### config.mk
export PLATFORM = ihp-sg13g2
export DESIGN_NAME = wb_stage
export DESIGN_NICKNAME = d
export VERILOG_FILES = /design/src/rtl/wb_stage.sv
export SDC_FILE = /design/constraint.sdc
export NUM_CORES = 1
export LEC_CHECK = 0
export ABC_AREA = 1
export BUFFER_PORTS_ARGS = -buffer_cell sg13g2_buf_2
export CORE_ASPECT_RATIO = 0.6
export CORE_UTILIZATION = 55
export CTS_CLUSTER_SIZE = 5
export DETAILED_ROUTE_END_ITERATION = 7
export PLACE_DENSITY = 0.87
export SYNTH_ARGS = -nofsm -noshare
export SYNTH_HDL_FRONTEND = slang
export SYNTH_SLANG_ARGS = --single-unit
### constraint.sdc
create_clock -name clk -period 5.7 [get_ports clk]
set_input_delay 1.14 -clock clk [delete_from_list [all_inputs] [get_ports clk]]
set_output_delay 1.14 -clock clk [all_outputs]
set_load 0.005 [all_outputs]
### src/rtl/wb_stage.sv
// Writeback stage: load alignment, RF write select, HI/LO ownership,
// registered debug trace and retired-instruction counter.
module wb_stage #(
  parameter logic [31:0] RESET_PC = 32'hBFC0_0000,
  parameter int unsigned CNT_W    = 32
) (
  input  logic             clk,
  input  logic             rst,
  input  logic             wb_valid,
  input  logic             stall0,
  input  logic             wreg,
  input  logic [4:0]       regdst,
  input  logic [1:0]       result_sel,
  input  logic [3:0]       load_type,
  input  logic [3:0]       byte_valid,
  input  logic [31:0]      ALU_result,
  input  logic [31:0]      mem_rdata,
  input  logic [31:0]      rf_rdata0_fw,
  input  logic [31:0]      rf_rdata1_fw,
  input  logic             SC_result_sel,
  input  logic [63:0]      MulDiv_result,
  input  logic             whi,
  input  logic             wlo,
  input  logic             hi_i_sel,
  input  logic             lo_i_sel,
  input  logic [31:0]      PC_plus4,
  output logic             rf_we,
  output logic [4:0]       rf_waddr,
  output logic [31:0]      rf_wdata,
  output logic [31:0]      hi_o,
  output logic [31:0]      lo_o,
  output logic [31:0]      debug_wb_pc,
  output logic [3:0]       debug_wb_rf_wen,
  output logic [4:0]       debug_wb_rf_wnum,
  output logic [31:0]      debug_wb_rf_wdata,
  output logic [CNT_W-1:0] retired_cnt
);

  typedef enum logic [3:0] {
    LD_W  = 4'd0,
    LD_B  = 4'd1,
    LD_BU = 4'd2,
    LD_H  = 4'd3,
    LD_HU = 4'd4,
    LD_WL = 4'd5,
    LD_WR = 4'd6
  } load_e;

  typedef enum logic [1:0] {
    RES_ALU  = 2'd0,
    RES_LOAD = 2'd1,
    RES_LINK = 2'd2,
    RES_SC   = 2'd3
  } res_e;

  logic        done;
  logic        fire;
  logic [1:0]  off;
  logic [1:0]  inv_off;
  logic [31:0] pc;
  logic [31:0] shr_word;
  logic [31:0] lwl_word;
  logic [15:0] half;
  logic [31:0] merge_src;
  logic [31:0] merged;
  logic [31:0] load_data;
  logic [31:0] hi_q, lo_q;
  logic [31:0] hi_next, lo_next;

  // done marks that the instruction held in MEM/WB has already committed.
  assign fire    = wb_valid & ~done;
  assign off     = ALU_result[1:0];
  assign inv_off = ~off;
  assign pc      = PC_plus4 - 32'd4;

  assign shr_word = mem_rdata >> {off, 3'b000};
  assign lwl_word = mem_rdata << {inv_off, 3'b000};
  assign half     = off[1] ? mem_rdata[31:16] : mem_rdata[15:0];

  always_comb begin
    merge_src = (load_type == LD_WL) ? lwl_word : shr_word;
    merged    = '0;
    for (int unsigned i = 0; i < 4; i++)
      merged[8*i +: 8] = byte_valid[i] ? merge_src[8*i +: 8] : rf_rdata1_fw[8*i +: 8];
  end

  always_comb begin
    load_data = mem_rdata;
    case (load_e'(load_type))
      LD_B:    load_data = {{24{shr_word[7]}}, shr_word[7:0]};
      LD_BU:   load_data = {24'd0, shr_word[7:0]};
      LD_H:    load_data = {{16{half[15]}}, half};
      LD_HU:   load_data = {16'd0, half};
      LD_WL,
      LD_WR:   load_data = merged;
      default: load_data = mem_rdata;
    endcase
  end

  always_comb begin
    rf_wdata = ALU_result;
    case (res_e'(result_sel))
      RES_ALU:  rf_wdata = ALU_result;
      RES_LOAD: rf_wdata = load_data;
      RES_LINK: rf_wdata = PC_plus4 + 32'd4;
      RES_SC:   rf_wdata = {31'd0, SC_result_sel};
      default:  rf_wdata = ALU_result;
    endcase
  end

  assign rf_we    = fire & wreg & (regdst != 5'd0);
  assign rf_waddr = regdst;

  assign hi_next = hi_i_sel ? rf_rdata0_fw : MulDiv_result[63:32];
  assign lo_next = lo_i_sel ? rf_rdata0_fw : MulDiv_result[31:0];
  assign hi_o    = (fire & whi) ? hi_next : hi_q;
  assign lo_o    = (fire & wlo) ? lo_next : lo_q;

  always_ff @(posedge clk) begin
    if (rst) begin
      done              <= 1'b0;
      hi_q              <= '0;
      lo_q              <= '0;
      debug_wb_pc       <= RESET_PC;
      debug_wb_rf_wen   <= '0;
      debug_wb_rf_wnum  <= '0;
      debug_wb_rf_wdata <= '0;
      retired_cnt       <= '0;
    end else begin
      if (!stall0)
        done <= 1'b0;
      else if (fire)
        done <= 1'b1;
      if (fire & whi)
        hi_q <= hi_next;
      if (fire & wlo)
        lo_q <= lo_next;
      debug_wb_rf_wen <= {4{rf_we}};
      if (fire) begin
        debug_wb_pc       <= pc;
        debug_wb_rf_wnum  <= regdst;
        debug_wb_rf_wdata <= rf_wdata;
        retired_cnt       <= retired_cnt + CNT_W'(1);
      end
    end
  end

endmodule

* After elaboration in Yosys (flattened, before gate mapping)
Index checks and enable logic that the tools add are counted.
Word-level totals: memory bits (writable) 0, word-level logic and storage cells 46, memory bits (read-only) 0, memories kept 0, latch bits 0, register bits 167, output and inout port bits 207
Cells by class: muxes and demuxes 12, order comparisons 0, add/subtract/negate cells 3, $mul 0, divide/modulo/power cells 0, shift operators 2, reductions and logical operators 4, eq/ne operators 9, bitwise operators 8
Operators by type and width (number):
- 32-bit two-way mux | 5
- 32-bit one-hot mux with 5 select lines | 1
- 32-bit one-hot mux with 4 select lines | 1
- 32-bit by 1-bit adder with 32-bit output (second input constant) | 1
- 32-bit by 3-bit adder with 32-bit output (second input constant) | 1
- 8-bit two-way mux | 4
- 32-bit by 5-bit left shift with 32-bit output | 1
- 32-bit by 5-bit >> shifter with 32-bit output | 1
- 32-bit by 3-bit subtractor with 32-bit output (second input constant) | 1
- 16-bit two-way mux | 1
- 4-bit by 3-bit equality test with 1-bit output (second input constant) | 3
- 4-bit by 2-bit equality test with 1-bit output (second input constant) | 2
- 1-bit AND | 5
- 5-bit nonzero test | 1
- 2-bit equality test (second input constant) | 2
- 4-bit by 1-bit equality test with 1-bit output (second input constant) | 1
- 2-bit OR reduction | 2
- 2-bit by 1-bit equality test with 1-bit output (second input constant) | 1
- 2-bit logical NOT | 1
- 1-bit NOT | 2
- 2-bit NOT | 1

* Depth between registers and ports, before layout
Gate-level depths: netlist (run 1).
depth after elaboration 6, gate-level depth with buffers 25

* Worst setup path after synthesis (run 1)
Ideal clock, no wire load.
path kind in2out, from input port PC_plus4[4], to output port rf_wdata[31], cell stages on the path 19, arrival time 3.001 ns, path buffers 0, required time 4.560 ns, setup slack 1.559 ns, path through nand3_1 > nor2_1 > nand2_1 > nor2_1 > nand2_2 > nor2_2 > nand2_2 > nor2_2 > inv_1 > nor2_2 > nand2b_2 > nor3_2 > nand4_1 > nor3_2 > nand3_1 > nor3_2 > nand3_1 > nor2_1 > o21ai_1
Between the ends: cells in the longest elaborated chain, start to end 2
RTL lines:
- start: declaration | line 26 | input logic [31:0] PC_plus4,
- 32-bit by 3-bit adder with 32-bit output | line 105 | RES_LINK: rf_wdata = PC_plus4 + 32'd4;
- 32-bit one-hot mux with 4 select lines | line 102 | case (res_e'(result_sel))
- end: declaration | line 29 | output logic [31:0] rf_wdata,
No other way between the ends.

* Worst setup path in the final report (run 1)
from input port PC_plus4[2], to output port rf_wdata[31]
The elaborated chain is that of the path after synthesis.

==> impl_metrics.tcl, run 1 <==
set metrics [dict create \
    setup.worst_path.start "PC_plus4[2]" \
    dp_hpwl_um 57560 \
    clkTransAtPathRegs_ns 0.02 \
    layoutNonFillerInstCount 2320 \
    syn_to_final_growth_pct 33.92 \
    synth_warnings 1 \
    cp-start-kind "input pin" \
    p_total_mw 3.410 \
    slowest_delay_ns 0.35 \
    p_leak_nw 742.2 \
    endpoint_kind "output pin" \
    timing.final.max_slew_violations 0 \
    cts-root-buf "buf_8" \
    worstSetupPathDepth 21 \
    worst_ep_arrival_time_ns 4.04 \
    wl_metal4_um 4900 \
    die_w_um 284.2 \
    post-route-util_pct 74.85 \
    routabilityCongestion 0.6879 \
    worstSetupPathType "input pin to output pin" \
    antenna_left 0 \
    nWellTaps 0 \
    cap_viol_max_count 0 \
    max_freq_mhz 193.1 \
    core_um2 36650 \
    slew-limit-headroom_pct 61.34 \
    syn_avg_cell_area_um2 12.62 \
    rsz0062_at_grt "false" \
    hold_violations 0 \
    avgRoutedWirePerCell_um 29.88 \
    drv_fanout 1 \
    insertion_delay_ns 0.38 \
    htreeDepth 5 \
    grt_max_degree 17 \
    r2r_start "done$_SDFFE_PP0P_" \
    place_inst 2264 \
    overflow 0 \
    row_count 39 \
    ioPinCount 456 \
    grt_pass1_vias 13670 \
    tightest_slew_ns 0.9694 \
    fin_setup_tns_ns 0 \
    skew_ns 0.007399 \
    crit_fanout 5 \
    nets 2564 \
    yosysUniqueCellTypes 33 \
    slowest_stage "nand4_1" \
    r2r-end "retired_cnt[31]$_SDFFE_PP0P_" \
    clock_sinks 167 \
    wl_um 69320 \
    wl_metal3_um 30270 \
    drtPass1Iterations 6 \
    cts_setup_buffers 0 \
    cts_resized 0 \
    rrSetupSlack_ns 2.70 \
    r2r_cells 16 \
    period_share_pct 90.84 \
    io_buffers 455 \
    synth-seq-cells 167 \
    cts_hold_buf 0 \
    wl_metal2_um 32690 \
    power.density_nw_per_um2 124.3 \
    clock_path_buffers 3 \
    synthTopCellsByArea "dfrbpq_1 (40%), o21ai_1 (10%), nand2_1 (9.8%)" \
    setup_violations 0 \
    yosysSeqAreaShare_pct 39.93 \
    mostFrequentLayoutCell "buf_2" \
    critPathBufInv 3 \
    hold_path_class "register to register" \
    crit_required_ns 4.56 \
    antenna_found_initial 0 \
    worstSetupEndpoint "rf_wdata[31]" \
    cts_made_buffers 49 \
    cts_tree "built" \
    netlist_instances 1623 \
    synth_top_area_share_pct 39.93 \
    ir_drop_mv 3.068 \
    die_height_um 184.5 \
    antenna_cells 0 \
    num_vias 14050 \
    nFillCells 1790 \
    first_iter_violations 1349 \
    outcome "complete, but fails checks" \
    dieArea_um2 52430 \
    grtUsageTotal_pct 16.80 \
    most-common-layout-cells "buf_2 (455), nand2_1 (276), o21ai_1 (233)" \
    hold_start "debug_wb_rf_wnum[0]$_SDFFE_PP0P_" \
    fin_crit_ns 5.178 \
    violations "max-fanout violations" \
    worstPathCellList "buf_2 -> nand3_1 -> nor2_1 -> nand2_1 -> nor2_1 -> nand2_2 -> nor2_2 -> nand2_2 -> nor2_2 -> inv_1 -> nor2_2 -> nand2b_2 -> nor3_2 -> nand4_1 -> nor3_2 -> nand3_1 -> nor3_2 -> nand3_1 -> nor2_1 -> o21ai_1 -> buf_2" \
    grt_pass1_wl_um 100400 \
    drc_errors 0 \
    start_util_pct 55.90 \
    syn_area_um2 20490 \
    synth_area_leader_cell "dfrbpq_1" \
    drive_above_1_share_pct 23.23 \
    via_per_inst 6.054 \
    critPathTopFamily "simple AND/OR/NAND/NOR gates" \
]
==> where the power goes <==
group	switching [mW]	internal, mW
clock	0.403	0.836
sequential	0.0189	1.66
combinational	0.296	0.198
total	0.719	2.69
==> sequential cells by signal (all words and copies together), names as in the netlist <==
name	count
hi_q	32
debug_wb_rf_wnum	5
retired_cnt	32
debug_wb_rf_wdata	32
debug_wb_rf_wen	1
done	1
lo_q	32
debug_wb_pc	32
==> synth_stat cells, drive strengths merged <==
library cell and instances:
nand3 37, nor3 53, nand4 8, or2 1, nand2b 149, inv 129, dfrbpq 167, a21oi 184
and3 3, a22oi 26, mux2 4, o21ai 233, xnor2 15, tiehi 1, nand2 282, xor2 1
and2 3, nor4 2, nor2 169, a221oi 15, buf 112, nand3b 13, nor2b 10, a21o 6
==> kinds of logic after synthesis <==
family	count (synthesis)	share of synthesized area, %
XOR/XNOR	16	1.134
flip-flops	167	39.93
multiplexers	4	0.3543
AND/OR/NAND/NOR	730	29.48
other	1	0.03543
AO/OA/AOI/OAI	464	21.28
buffers and inverters	241	7.785
==> per-layer routing <==
metal / GRT usage, % / up-vias / share of wire (%)
Metal2: 39.28 / 6431 / 47
Metal1: - / 6703 / -
Metal3: 27.26 / 830 / 44
Metal5: 0.8919 / - / 2.1
Metal4: 1.065 / 82 / 7.1
==> worst min-delay path by stage <==
stage                                       endpoint  slack, ns  cells past startpoint
detailed placement  debug_wb_rf_wnum[4]$_SDFFE_PP0P_       0.29                      2
floorplan           debug_wb_rf_wnum[0]$_SDFFE_PP0P_       0.27                      2
CTS                 debug_wb_rf_wnum[0]$_SDFFE_PP0P_       0.29                      2
global placement    debug_wb_rf_wnum[4]$_SDFFE_PP0P_       0.28                      2
finish              debug_wb_rf_wnum[0]$_SDFFE_PP0P_       0.29                      2
global route        debug_wb_rf_wnum[0]$_SDFFE_PP0P_       0.30                      2
==> worst register-to-register path, stage by stage, from the launching register on <==
cell and delay [ns]:
dfrbpq_1 0.20, inv_4 0.04, nand2_2 0.14, nor2_2 0.13
nand4_1 0.21, nor3_2 0.17, nand4_1 0.21, nor3_2 0.16
nand4_1 0.23, nor3_2 0.18, nand4_1 0.26, nor3_2 0.22
nand4_1 0.25, nor3_2 0.23, nand2_2 0.10, nand2b_2 0.04
nor2b_2 0.09
==> metrics by stage <==
step | setup WS [ns] | cell area, µm² | hold WS, ns
2_1_floorplan | 1.559 | 21690 | 0.2733
3_3_place_gp | 0.8312 | 25900 | 0.2753
3_5_place_dp | 0.6587 | 25900 | 0.2853
4_1_cts | 0.6351 | 27440 | 0.2928
5_1_grt | 0.3225 | 27440 | 0.3032
6_report | 0.5221 | 27440 | 0.2883
==> cell type report <==
class | count | area [µm²] | area share [%]
inverters | 129 | 711.2 | 2.592
multi-input cells | 1214 | 10700 | 39.02
clock inverters | 7 | 38.10 | 0.1389
tie cells | 167 | 1212 | 4.417
repair buffers | 587 | 5086 | 18.54
clock buffers | 49 | 1504 | 5.482
flip-flops and latches | 167 | 8181 | 29.82
No activity file was read; power rests on OpenSTA's default activity.
==> run 2, diff against run 1 <==
ABC_AREA = 0   (was 1)
PLACE_DENSITY = 0.85   (was 0.87)
SLEW_MARGIN = 30   (was default)
==> run 2 against run 1 <==
The run still ends with max-fanout violations unresolved. Utilization is 2.0 points lower. First-iteration DRC count is 16% lower. Clock skew is 0.00084 ns higher. Synthesized area increased by 8.9%. Flip-flop and latch count unchanged. Synthesized cell count rose by 0.62%. Clock power hardly changed. Routed wire length rose by 4.2%. Combinational power up 8.1%. Worst hold slack better by 0.010 ns. Critical endpoint is now rf_wdata[27].
==> impl_metrics.tcl, run 2 <==
set metrics [dict create \
    post-route-util_pct 72.89 \
    ioPinCount 456 \
    core_um2 39260 \
    hold_path_class "register to register" \
    syn_to_final_growth_pct 28.23 \
    setup_violations 0 \
    clkTransAtPathRegs_ns 0.03 \
    synth_warnings 1 \
    netlist_instances 1633 \
    cap_viol_max_count 0 \
    synthTopCellsByArea "dfrbpq_1 (37%), a21oi_1 (10%), o21ai_1 (5.4%)" \
    insertion_delay_ns 0.37 \
    ir_drop_mv 1.823 \
    cts-root-buf "buf_8" \
    wl_um 72250 \
    synth_area_leader_cell "dfrbpq_1" \
    dieArea_um2 56370 \
    antenna_cells 0 \
    overflow 0 \
    outcome "complete, but fails checks" \
    antenna_found_initial 0 \
    die_height_um 191.0 \
    timing.final.max_slew_violations 0 \
    cts_setup_buffers 0 \
    row_count 40 \
    via_per_inst 6.115 \
    avgRoutedWirePerCell_um 31.59 \
    crit_fanout 8 \
    violations "max-fanout violations" \
    clock_path_buffers 3 \
    p_leak_nw 827.5 \
    cts_made_buffers 49 \
    worstSetupPathType "input pin to output pin" \
    placed_area_um2 27080 \
    nWellTaps 0 \
    grtUsagemetal3_pct 26.65 \
    synth-xor-area-share_pct 4.878 \
    synth-seq-cells 167 \
    first_iter_violations 1131 \
    grt_max_degree 17 \
    cp-start-kind "input pin" \
    p_total_mw 3.448 \
    synth_comb_area_leader "simple AND/OR/NAND/NOR gates" \
    grt_pass1_vias 14000 \
    synth_top_area_share_pct 36.66 \
    cts_hold_buf 0 \
    rsz0062_at_grt "false" \
    dp_hpwl_um 61040 \
    period_share_pct 71.63 \
    most-common-layout-cells "buf_2 (455), a21oi_1 (252), dfrbpq_1 (167), tiehi (167), nor2_1 (165)" \
    drc_errors 0 \
    htreeDepth 5 \
    cts_tree "built" \
    crit_required_ns 4.56 \
    max_freq_mhz 244.9 \
    yosysSeqAreaShare_pct 36.66 \
    die_w_um 295.1 \
    yosysUniqueCellTypes 37 \
    skew_ns 0.008235 \
    clock_sinks 167 \
    postLayoutCellArea_um2 28620 \
    routabilityCongestion 0.7897 \
    fin_setup_tns_ns 0 \
    slew-limit-headroom_pct 79.22 \
    tightest_slew_ns 0.5210 \
    nets 2531 \
    endpoint_kind "output pin" \
    drive_above_1_share_pct 22.87 \
    mostFrequentLayoutCell "buf_2" \
    drv_fanout 1 \
    syn_avg_cell_area_um2 13.67 \
    busiest_layer "Metal2" \
    io_buffers 455 \
    fin_crit_ns 4.083 \
    grt_pass1_wl_um 105100 \
    start_util_pct 56.84 \
    gr-usage-metal2_pct 36.59 \
    synth_simple_gate_area_share_pct 25.82 \
    drtPass1Iterations 5 \
    antenna_left 0 \
    num_vias 13990 \
    synthFlopType "dfrbpq_1" \
    yosys-top-cells-count "a21oi_1 (252), dfrbpq_1 (167), nor2_1 (165), o21ai_1 (133), buf_1 (118)" \
    cts_resized 0 \
    grtUsageTotal_pct 16.25 \
    grt_use_metal4_pct 0.8682 \
    syn_area_um2 22320 \
    muxShareOfSynthArea_pct 4.179 \
    worst_ep_arrival_time_ns 2.94 \
    synth_compound_area_share_pct 19.32 \
    power.density_nw_per_um2 120.5 \
    hold_violations 0 \
    yosys.cell_count.top_type "a21oi_1" \
]
## run 2: worst max-delay path: stages
cell      delay, ns
buf_2          0.11
nand4_1        0.43
nor4_2         0.48
and4_2         0.32
xnor2_1        0.07
a221oi_1       0.23
inv_1          0.07
buf_2          0.09
## run 2: worst paths after layout
| path | from | to | slack, ns | cells after the start |
|---|---|---|---|---|
| worst max-delay path | PC_plus4[4] | rf_wdata[27] | 1.62 | 8 |
| worst min-delay path | debug_wb_rf_wdata[3]$_SDFFE_PP0P_ | debug_wb_rf_wdata[3]$_SDFFE_PP0P_ | 0.30 | 2 |
| worst min register to register | debug_wb_rf_wdata[3]$_SDFFE_PP0P_ | debug_wb_rf_wdata[3]$_SDFFE_PP0P_ | 0.30 | 2 |
| worst max register to register | done$_SDFFE_PP0P_ | retired_cnt[18]$_SDFFE_PP0P_ | 3.75 | 7 |
## run 2: through the flow
stage / instances / setup WS [ns] / hold slack (ns)
floorplan: 1799 / 2.325 / 0.2740
global placement: 2231 / 1.751 / 0.2856
detailed placement: 2231 / 1.641 / 0.2949
CTS: 2287 / 1.622 / 0.3032
global route: 2287 / 1.468 / 0.3177
finish: 2287 / 1.617 / 0.2983
## run 2: cells by family after synthesis
logic type / Yosys count
XOR/XNOR: 75
AO/OA/AOI/OAI: 452
flip-flops: 167
buffers and inverters: 241
AND/OR/NAND/NOR: 650
other: 1
multiplexers: 47
## run 2: power by group
| group | switching (mW) | internal [mW] |
|---|---|---|
| clock | 0.397 | 0.836 |
| combinational | 0.316 | 0.218 |
| sequential | 0.0209 | 1.66 |
## run 2: cell type report
type                            instances  area (µm²)
Clock buffer                           49        1504
Clock inverter                          7       38.10
Fill cell                            1966       10640
Inverter                               67       364.7
Multi-Input combinational cell       1224       12100
Sequential cell                       167        8181
Tie cell                              167        1212
Timing Repair Buffer                  606        5224
## run 2: layer usage
metal	routed length, µm	share of wire, %
Metal5	2176	3.0
Metal4	3618	5.0
Metal3	31910	44
Metal2	34540	48
==> run 3, diff against run 2 <==
CORE_UTILIZATION = 48   (was 55)
PLACE_DENSITY = 0.79   (was 0.85)
clock period = 3.45 ns   (was 5.7 ns; I/O delays follow)
==> run 3 against run 2 <==
The run still ends with max-fanout violations unresolved. Total power grew 89%. Clock power is 130% higher. Die area is 12% higher. Setup slack lost 1.3 ns. Worst hold slack got worse by 0.0021 ns. Final cell count rose by 0.48%. Via count increased by 0.92%. Critical path depth up 4. Count of clock-buffer cells in the layout unchanged. Combinational power increased by 66%. Final area up 2.9%. Largest power group is now clock. Largest cell class unchanged.
==> impl_metrics.tcl, run 3 (synthesis gave the netlist of run 2 again) <==
set metrics [dict create \
    outcome "complete, but fails checks" \
    violations "max-fanout violations" \
    cts-root-buf "buf_16" \
    drtPass1Iterations 5 \
    crit_required_ns 2.76 \
    drive_above_1_share_pct 23.02 \
    tightest_slew_ns 0.5139 \
    grtUsageTotal_pct 14.54 \
    grt_pass1_vias 14020 \
    cts_tree "built" \
    max_freq_mhz 321.7 \
    ir_drop_mv 7.263 \
    syn_to_final_growth_pct 31.92 \
    hold_path_class "register to register" \
    cap_viol_max_count 0 \
    skew_ns 0.004287 \
    insertion_delay_ns 0.29 \
    rsz0062_at_grt "false" \
    grt_max_degree 17 \
    period_share_pct 90.11 \
    hold_start "debug_wb_rf_wnum[0]$_SDFFE_PP0P_" \
    setup.worst_path.start "ALU_result[1]" \
    htreeDepth 5 \
    worst_ep_arrival_time_ns 2.42 \
    wl_metal4_um 4697 \
    cp-start-kind "input pin" \
    crit_fanout 8 \
    r2r_start "done$_SDFFE_PP0P_" \
    start_util_pct 49.41 \
    hold_violations 0 \
    cts_hold_buf 0 \
    p_leak_nw 1160 \
    cts_resized 0 \
    nWellTaps 0 \
    setup_violations 0 \
    nFillCells 2402 \
    slowest_stage "mux2_1" \
    worstPathCellList "buf_2 -> buf_2 -> buf_1 -> buf_2 -> buf_1 -> mux2_1 -> a22oi_1 -> nand2b_1 -> a21oi_1 -> o21ai_1 -> nand2_1 -> buf_2" \
    timing.final.max_slew_violations 0 \
    die_height_um 202.0 \
    ioPinCount 456 \
    avgRoutedWirePerCell_um 31.66 \
    first_iter_violations 1337 \
    worstSetupPathDepth 12 \
    worstSetupPathType "input pin to output pin" \
    most-common-layout-cells "buf_2 (460), a21oi_1 (252), dfrbpq_1 (167), tiehi (167), nor2_1 (165)" \
    die_w_um 313.4 \
    clock_sinks 167 \
    drc_errors 0 \
    via_per_inst 6.142 \
    wl_metal2_um 33850 \
    clkTransAtPathRegs_ns 0.02 \
    endpoint_kind "output pin" \
    antenna_left 0 \
    wl_metal3_um 32210 \
    clock_path_buffers 3 \
    dieArea_um2 63310 \
    drv_fanout 1 \
    core_um2 45170 \
    nets 2542 \
    crit_path_frequent_cell "buf_2" \
    r2r_cells 9 \
    slew-limit-headroom_pct 79.50 \
    cts_made_buffers 49 \
    worstHoldPathCells 2 \
    antenna_found_initial 0 \
    power.density_nw_per_um2 221.1 \
    grt_pass1_wl_um 106400 \
    io_buffers 455 \
    overflow 0 \
    slowest_delay_ns 0.20 \
    critPathTopFamily "buffers and inverters" \
    wl_um 72760 \
    routabilityCongestion 0.7355 \
    fin_setup_tns_ns 0 \
    row_count 43 \
    dp_hpwl_um 61120 \
    post-route-util_pct 65.18 \
    mostFrequentLayoutCell "buf_2" \
    critPathBufInv 6 \
    num_vias 14120 \
    cts_setup_buffers 0 \
    antenna_cells 0 \
    fin_crit_ns 3.109 \
]
## run 3: cell type report
type	instances	area [µm²]	share of cell area [%]
Timing Repair Buffer	617	5329	18.10
Tie cell	167	1212	4.116
Clock buffer	49	2223	7.549
Multi-Input combinational cell	1224	12100	41.08
Clock inverter	7	38.10	0.1294
Inverter	67	364.7	1.239
Sequential cell	167	8181	27.79
## run 3: path summary, 6_finish.rpt
check | endpoint | slack, ns
worst max-delay path | rf_wdata[19] | 0.34
worst min-delay path | debug_wb_rf_wnum[0]$_SDFFE_PP0P_ | 0.30
worst max register to register | debug_wb_rf_wdata[4]$_SDFFE_PP0P_ | 1.32
worst min register to register | debug_wb_rf_wnum[0]$_SDFFE_PP0P_ | 0.30
## run 3: per-layer routing
| metal | vias up | part of all wire, % | GRT usage, % |
|---|---|---|---|
| Metal3 | 760 | 44 | 24.41 |
| Metal5 | - | 2.8 | 0.7786 |
| Metal2 | 6364 | 47 | 32.88 |
| Metal4 | 142 | 6.5 | 0.8061 |
| Metal1 | 6849 | - | - |
## run 3: worst min-delay path: cells and delay by family, from the launching register on
family | cells | cell delay, ns
and+or+nand+nor | 1 | 0.04
AOI/OAI and AO/OA | 1 | 0.05
DFF | 1 | 0.17
## run 3: through the flow
step                setup WS, ns  power (mW)  hold slack [ns]  instances  cell area [µm²]
global route              0.2647       6.697           0.3159       2298            29440
global placement          0.5273       3.642           0.2884       2242            27180
floorplan                 0.9754       3.252           0.2740       1799            23520
detailed placement        0.4428       3.654           0.2925       2242            27180
finish                    0.3411       6.509           0.2962       2298            29440
CTS                       0.4366       6.510           0.2989       2298            29440
## run 3: where the power goes
| part | switching [mW] | internal (mW) |
|---|---|---|
| Combinational | 0.522 | 0.364 |
| Clock | 0.781 | 2.06 |
| Sequential | 0.0340 | 2.75 |
| Total | 1.34 | 5.17 |
